`src/rtl/perceptron.sv`:
```
// perceptron: trainable single neuron, step activation, perceptron-rule backward pass
module perceptron #(
  parameter int ARGW = 8,
  parameter int ARGN = 2,
  parameter int RESW = 8,
  parameter int ERRW = 16,
  parameter int WGTW = 16,
  parameter int FBKN = ARGN,
  parameter int FBKW = ERRW
) (
  input  logic                 clk,
  input  logic                 rst_n,
  input  logic                 en,
  input  logic                 arg_valid,
  output logic                 arg_ready,
  input  logic [ARGN*ARGW-1:0] arg_data,
  output logic                 res_valid,
  input  logic                 res_ready,
  output logic [RESW-1:0]      res_data,
  input  logic                 err_valid,
  output logic                 err_ready,
  input  logic [ERRW-1:0]      err_data,
  output logic                 fbk_valid,
  input  logic                 fbk_ready,
  output logic [FBKN*FBKW-1:0] fbk_data
);
  localparam int IW = $clog2(ARGN + 2);
  localparam int AW = WGTW + ARGW + $clog2(ARGN + 1) + 1;
  localparam int PW = ERRW + WGTW;
  localparam int UW = (WGTW > ERRW + ARGW + 1 ? WGTW : ERRW + ARGW + 1) + 1;
  localparam logic signed [PW-1:0] FMAX = {{(PW-FBKW+1){1'b0}}, {(FBKW-1){1'b1}}};
  localparam logic signed [PW-1:0] FMIN = ~FMAX;
  localparam logic signed [UW-1:0] WMAX = {{(UW-WGTW+1){1'b0}}, {(WGTW-1){1'b1}}};
  localparam logic signed [UW-1:0] WMIN = ~WMAX;

  typedef enum logic [2:0] {IDLE, FWD, RES, BWD, FBK} state_t;

  state_t                 state, state_nxt;
  logic [IW-1:0]          idx;
  logic [ARGW-1:0]        args [ARGN];
  logic signed [WGTW-1:0] w [ARGN+1];
  logic signed [AW-1:0]   acc, prod;
  logic signed [ERRW-1:0] err;
  logic                   learn;
  logic signed [WGTW-1:0] wsel, w_sat;
  logic [ARGW-1:0]        asel;
  logic signed [PW-1:0]   pf, pfs;
  logic signed [UW-1:0]   pu, sum;
  logic signed [FBKW-1:0] fbk_sat;

  always_ff @(posedge clk or negedge rst_n)
    if (!rst_n) state <= IDLE;
    else state <= state_nxt;

  always_comb begin
    state_nxt = state;
    arg_ready = state == IDLE;
    err_ready = state == IDLE;
    res_valid = state == RES;
    fbk_valid = state == FBK;
    case (state)
      IDLE:    state_nxt = err_valid ? BWD : (arg_valid ? FWD : IDLE);
      FWD:     state_nxt = idx == IW'(ARGN + 1) ? RES : FWD;
      RES:     state_nxt = res_ready ? IDLE : RES;
      BWD:     state_nxt = idx == IW'(ARGN) ? FBK : BWD;
      FBK:     state_nxt = fbk_ready ? IDLE : FBK;
      default: state_nxt = IDLE;
    endcase
  end

  // asel defaults to all-ones, which is the bias input at idx == ARGN
  always_comb begin
    wsel = '0;
    asel = '1;
    for (int i = 0; i < ARGN; i++)
      if (idx == IW'(i)) begin
        wsel = w[i];
        asel = args[i];
      end
    if (idx == IW'(ARGN)) wsel = w[ARGN];
    prod = AW'(wsel) * AW'($signed({1'b0, asel}));
    pf = PW'(err) * PW'(wsel);
    pfs = pf >>> 8;
    pu = UW'(err) * UW'($signed({1'b0, asel}));
    sum = UW'(wsel) + (pu >>> 8);
    fbk_sat = pfs > FMAX ? FMAX[FBKW-1:0] : (pfs < FMIN ? FMIN[FBKW-1:0] : pfs[FBKW-1:0]);
    w_sat = sum > WMAX ? WMAX[WGTW-1:0] : (sum < WMIN ? WMIN[WGTW-1:0] : sum[WGTW-1:0]);
  end

  always_ff @(posedge clk or negedge rst_n)
    if (!rst_n) begin
      idx <= '0;
      acc <= '0;
      err <= '0;
      learn <= 1'b0;
      res_data <= '0;
      fbk_data <= '0;
      for (int i = 0; i < ARGN; i++) args[i] <= '0;
      for (int i = 0; i <= ARGN; i++) w[i] <= '0;
    end else begin
      idx <= (state == FWD || state == BWD) ? idx + 1'b1 : '0;
      acc <= state == FWD ? acc + prod : '0;
      if (state == IDLE && err_valid) begin
        err <= err_data;
        learn <= en;
      end
      if (state == IDLE && !err_valid && arg_valid)
        for (int i = 0; i < ARGN; i++) args[i] <= arg_data[i*ARGW +: ARGW];
      if (state == FWD && idx == IW'(ARGN + 1)) res_data <= (!acc[AW-1] && |acc) ? '1 : '0;
      if (state == BWD) begin
        for (int i = 0; i < FBKN; i++)
          if (idx == IW'(i)) fbk_data[i*FBKW +: FBKW] <= fbk_sat;
        for (int i = 0; i <= ARGN; i++)
          if (idx == IW'(i) && learn) w[i] <= w_sat;
      end
    end
endmodule

```
`config.mk`:
```
export PLATFORM = asap7
export DESIGN_NAME = perceptron
export DESIGN_NICKNAME = d
export VERILOG_FILES = /design/src/rtl/perceptron.sv
export SDC_FILE = /design/constraint.sdc
export NUM_CORES = 2
export LEC_CHECK = 0
export BUFFER_PORTS_ARGS = -buffer_cell BUFx2_ASAP7_75t_R
export CELL_PAD_IN_SITES_DETAIL_PLACEMENT = 0
export CELL_PAD_IN_SITES_GLOBAL_PLACEMENT = 1
export CORE_MARGIN = 1
export CORE_UTILIZATION = 51
export CORNER = TC
export DETAILED_ROUTE_END_ITERATION = 7
export GPL_TIMING_DRIVEN = 0
export HOLD_SLACK_MARGIN = 12.0
export PLACE_DENSITY = 0.81
export SLEW_MARGIN = 25
export SYNTH_ARGS = -nofsm -noshare
export SYNTH_HDL_FRONTEND = slang
export SYNTH_SLANG_ARGS = --single-unit
```
`constraint.sdc`:
```
# times in ps, capacitances in fF
create_clock -name clk -period 1725 [get_ports clk]
set_input_delay 86.25 -clock clk [delete_from_list [all_inputs] [get_ports clk]]
set_output_delay 86.25 -clock clk [all_outputs]
set_load 0.5 [all_outputs]
```
=== Yosys cells after proc, flatten, opt, wreduce, memory -nomap -nowiden ===
Index checks and enable logic that the tools add are counted.

* Register bits: 153
* Bits in latches: 0
* Memory bits (writable): 0
* ROM bits: 0
* Output and inout bits: 44
* Logic and storage cells: 68
* Memories kept: 0

* Add/sub/neg operators: 3
* $mul: 3
* Div/mod/pow operators: 0
* Order comparisons: 4
* Equality and inequality tests: 7
* Shifts and indexed selects: 0
* Multiplexer cells: 19
* Bitwise operators: 0
* Reductions and logical operators: 19

{| class="wikitable"
|+ Operators by type and width
! operator !! number
|-
| $mux W16 || 7
|-
| $mul A16 B9 Y25 || 2
|-
| $mul A16 B16 Y32 || 1
|-
| $add A27 B27 Y27 || 1
|-
| $mux W27 || 1
|-
| $reduce_or A27 Y1 || 1
|-
| $gt A24 B16 Y1 const B || 1
|-
| $lt A24 B16 Y1 const B || 1
|-
| $mux W8 || 3
|-
| $add A16 B17 Y18 || 1
|-
| $gt A18 B16 Y1 const B || 1
|-
| $lt A18 B16 Y1 const B || 1
|-
| $pmux W3 S5 || 1
|-
| $reduce_and A2 Y1 || 5
|-
| $logic_and A1 B1 Y1 || 8
|-
| $mux W2 || 4
|-
| $eq A3 B2 Y1 const B || 2
|-
| $mux W3 || 2
|-
| $eq A2 B2 Y1 const B || 2
|-
| $eq A3 B1 Y1 const B || 1
|-
| $eq A3 B3 Y1 const B || 1
|-
| $logic_not A3 Y1 || 1
|-
| $add A2 B1 Y2 const B || 1
|-
| $eq A2 B1 Y1 const B || 1
|-
| other kinds (4) || 5
|}

=== Longest topological paths before layout ===
* Depth after elaboration: 8
* Mapped depth: 42

=== Least setup slack after synthesis ===
No wires, ideal clock.

* Kind: flip-flop to flip-flop
* From: reg idx[1]
* To: reg acc[26]
* Library setup time: 18.5 ps
* Data arrival time: 1328.8 ps
* Data required time: 1706.5 ps
* Setup slack: 377.7 ps
* Cell stages (with the launch flop): 42
* Cells stage by stage: DFFASRHQNx1 -> BUFx6f -> BUFx4f -> BUFx4f -> BUFx2 -> BUFx2 -> BUFx2 -> NAND2x1 -> OA211x2 -> AOI21x1 -> BUFx2 -> BUFx2 -> NOR2x1 -> FAx1 -> INVx1 -> FAx1 -> INVx1 -> FAx1 -> [6 not listed] -> AND4x1 -> MAJx2 -> MAJx2 -> MAJx2 -> MAJx2 -> MAJx2 -> MAJx2 -> XOR2x2 -> XNOR2x2 -> OR2x2 -> OA33x2 -> OA21x2 -> OR2x2 -> BUFx6f -> MAJx2 -> AO32x1 -> XNOR2x1 -> AND2x4

* Word-level cells in the longest chain between the ends: 7
* Elaborated cells between the ends (all ways): 11
* Classes of those cells: add/sub (1); mul (1); eq/ne (2); mux (6); reduce/logical (1)

{| class="wikitable"
|+ Ends and longest elaborated chain
! what !! RTL line !! source
|-
| start: declaration || 39 || <nowiki>logic [IW-1:0] idx;</nowiki>
|-
| start signal: assignment || 101 || <nowiki>idx <= (state == FWD || state == BWD) ? idx + 1'b1 : '0;</nowiki>
|-
| $logic_not A2 Y1 || 76 || <nowiki>if (idx == IW'(i)) begin</nowiki>
|-
| $mux W16 (2 in series) || 76 ||
|-
| $mux W16 || 80 || <nowiki>if (idx == IW'(ARGN)) wsel = w[ARGN];</nowiki>
|-
| $mul A16 B9 Y25 (*) || 81 || <nowiki>prod = AW'(wsel) * AW'($signed({1'b0, asel}));</nowiki>
|-
| $add A27 B27 Y27 (*) || 102 || <nowiki>acc <= state == FWD ? acc + prod : '0;</nowiki>
|-
| $mux W27 (*) || 102 ||
|-
| end signal: assignment || 102 ||
|-
| end: declaration || 42 || <nowiki>logic signed [AW-1:0] acc, prod;</nowiki>
|}

Mark *: on every way between the ends. The rest lies on a longest branch, timed or not.
A chain may end at the register's enable or synchronous reset.

=== Worst setup path in the final report ===
Same ends and word-level chain as after synthesis.

==> results.toml <==
[sta]
max_clock_freq_mhz = 641
fin_crit_sh_pct = 90.4
worst_clock_skew_ps = 15.2
finalSetupTns_ps = 0
finalWorstPathRequiredPeriod_ps = 1559
rel_slew_slack_pct = 41.4
hold_violations = 0
setup_viol_count_final = 0
final-max-slew-violation-count = 0
tightestPinTransition_ps = 188
rsz0062_at_grt = "false"
whs_ps = 17.8

[drt]
drt_first_pass_iters = 4
dr_total_vias = 30073
drc = 0
wire_per_inst_um = 2.57
totalWireLength_mm = 10.3
drt-initial-drc-count = 718
route.detailed.vias_per_inst = 7.48
postRouteAntennaNets = 0

[grt]
grt_max_degree = 52
grt_busiest_layer = "M2"
use_m3_pct = 28.9
global_route.usage.m2_pct = 32.9
grt_util_m4_pct = 3.71
grt_pass1_vias = 27132
globalRouteTotalUtil_pct = 14.0
wire_length_of_the_first_global_routing_pass_mm = 15.6
gr-total-overflow = 0

[logic_synthesis]
netlist_instances = 3473
ys_seq_elements = 146
synth_top_flop_cell = "DFFASRHQNx1"
synthArstFlopShare_pct = 100
synth.avg_cell_area_um2 = 0.117
post_synth_num_cell_types = 53
ys_warn_count = 1
netlist_area_um2 = 405
seq_area_frac_synth_pct = 13.7

[floorplanning]
ioPinCount = 83
die_width_um = 30.2
die_height_um = 30.2
initial_core_util_pct = 51.3
placement_rows = 104
core-area_um2 = 790
die_area_um2 = 911

[setup_path]
cpMaxStageDelayCell = "FAx1"
top_family_by_delay_on_critical_path = "buffers and inverters"
rr_worst_depth = 42
worstPathBufferInverterCount = 13
crit_arrival_ps = 1621
crit_type = "flop to flop"
cp-start-kind = "flop"
timing.rr.start = "idx[1]$_DFF_PN0_"
regToRegEndpoint = "acc[26]$_DFF_PN0_"
crit_start = "idx[1]$_DFF_PN0_"
timing.critical_path.slowest_cell_delay_ps = 96
critPathCaptureType = "flop"
critical_path_peak_fanout = 10
critical_path_required_ps = 1786
rrSetupSlack_ps = 166
path_common_cell = "MAJx2"

[finish]
ant_diodes = 0
stdcell_count = 4021
sequential_cell_area_um2 = 55.3
syn_to_final_growth_pct = 7.85
most_frequent_cells_in_the_layout = "725 x INVx1, 410 x NOR2x1, 405 x FAx1"
drive_above_1_share_pct = 34.8
num-nets-final = 4191
most_frequent_standard_cell_in_the_layout_excluding_fill_and_tap_cells = "INVx1"
multi_input_comb_area_um2 = 304
fillCellCount = 4554

[placed_design]
dp_cells = 3964
portBuffers = 82
hpwlAfterDp_mm = 8.45
finalWeightedCongestion = 0.649

[clocking]
cts.repair.resized = 0
clk_pin_slew_ps = 17
clockRootBuffer = "BUFx8"
worst_skew_pair.late_latency_ps = 91
clock_path_buffers = 2
post_cts.repair.setup_buffers = 0
cts_tree = "done"
clkSinkCount = 146
cts-buffers-inserted = 17
cts-htree-levels = 4

[min_path]
worst_hold_path_type = "input port to async pin"

[flow_run]
maxCapViolCount = 0

[run_status]
outcome = "completed"
## per-layer routing
| layer | vias to the layer above | wire [µm] | part of all wire [%] |
|---|---|---|---|
| M2 | 17570 | 3580 | 35 |
| M7 | - | 0 | 0 |
| M5 | 6 | 259 | 2.5 |
| M3 | 2069 | 5230 | 51 |
| M6 | 0 | 2 | 0.019 |
| M4 | 195 | 1270 | 12 |
| M1 | 10233 | - | - |
## timing repair
item / CTS / global route
hold buffers: 25 / 0
endpoints found under the hold margin: 50 / 0
setup endpoints to repair: 0 / 0
## cell families after synthesis
kind of cell               count (synthesis)  share of synthesized area [%]
adders and majority gates                514                           23.9
other                                      1                         0.0108
xor gates and xnor gates                 343                           13.6
buffers and inverters                    909                           11.3
DFF                                      146                           13.7
AOI/OAI and AO/OA                        506                           14.3
and+or+nand+nor                         1054                           23.2
## synth_stat cells, drive strengths merged, types with 3 or more instances
master,number,share of area [%]
INV,728,7.9
NOR2,411,8.9
FA,405,20
XNOR2,230,9.1
BUF,181,3.4
AND2,180,3.9
AO21,160,3.5
OR2,147,3.2
DFFASRHQN,146,14
NAND2,131,2.8
XOR2,113,4.5
MAJ,109,3.5
OA211,87,2.5
OA21,85,2.1
OR3,73,1.6
AND3,55,1.2
AOI22,35,1.3
AO221,30,1.1
OAI21,24,0.69
AOI21,23,0.66
AND4,17,0.43
OR4,14,0.35
AO32,12,0.35
OA22,12,0.43
AO22,8,0.26
OR5,8,0.23
NOR3,7,0.28
AO211,6,0.35
NAND3,6,0.24
AND5,5,0.14
AOI211,5,0.22
OAI22,5,0.18
AO31,4,0.23
OA31,4,0.22
OA222,3,0.13
## final cells by class
type,count,share of cell area [%]
multi-input cells,2417,69.6
flip-flops and latches,146,12.7
inverters,728,7.30
plain buffers,181,3.17
repair buffers,110,2.05
well taps,261,1.74
tie cells,146,1.46
clock buffers,18,1.25
clock inverters,14,0.784
## registers in the layout, indices dropped and copies added (netlist names)
signal / count
res_data: 1
learn: 1
fbk_data: 32
err: 16
acc: 27
idx: 2
args: 16
state: 3
w: 48
## worst max-delay path by stage
stage / to / cells after the start / slack [ps]
floorplan: acc[26]$_DFF_PN0_ / 41 / 378
global route: acc[26]$_DFF_PN0_ / 42 / 124
finish: acc[26]$_DFF_PN0_ / 42 / 166
CTS: acc[26]$_DFF_PN0_ / 42 / 168
detailed placement: acc[26]$_DFF_PN0_ / 42 / 201
global placement: acc[26]$_DFF_PN0_ / 42 / 194
## per-stage QoR
| stage | util (%) | cell area (µm²) | worst slack [ps] |
|---|---|---|---|
| floorplan | - | 412 | 378 |
| CTS | 55.3 | 437 | 168 |
| global placement | 53.8 | 425 | 194 |
| detailed placement | 54.0 | 426 | 201 |
| global route | 55.3 | 437 | 124 |
| finish | 55.3 | 437 | 166 |
Power is not shown: default switching activity piles up to over one toggle a cycle in this logic, so the estimate is an artifact.
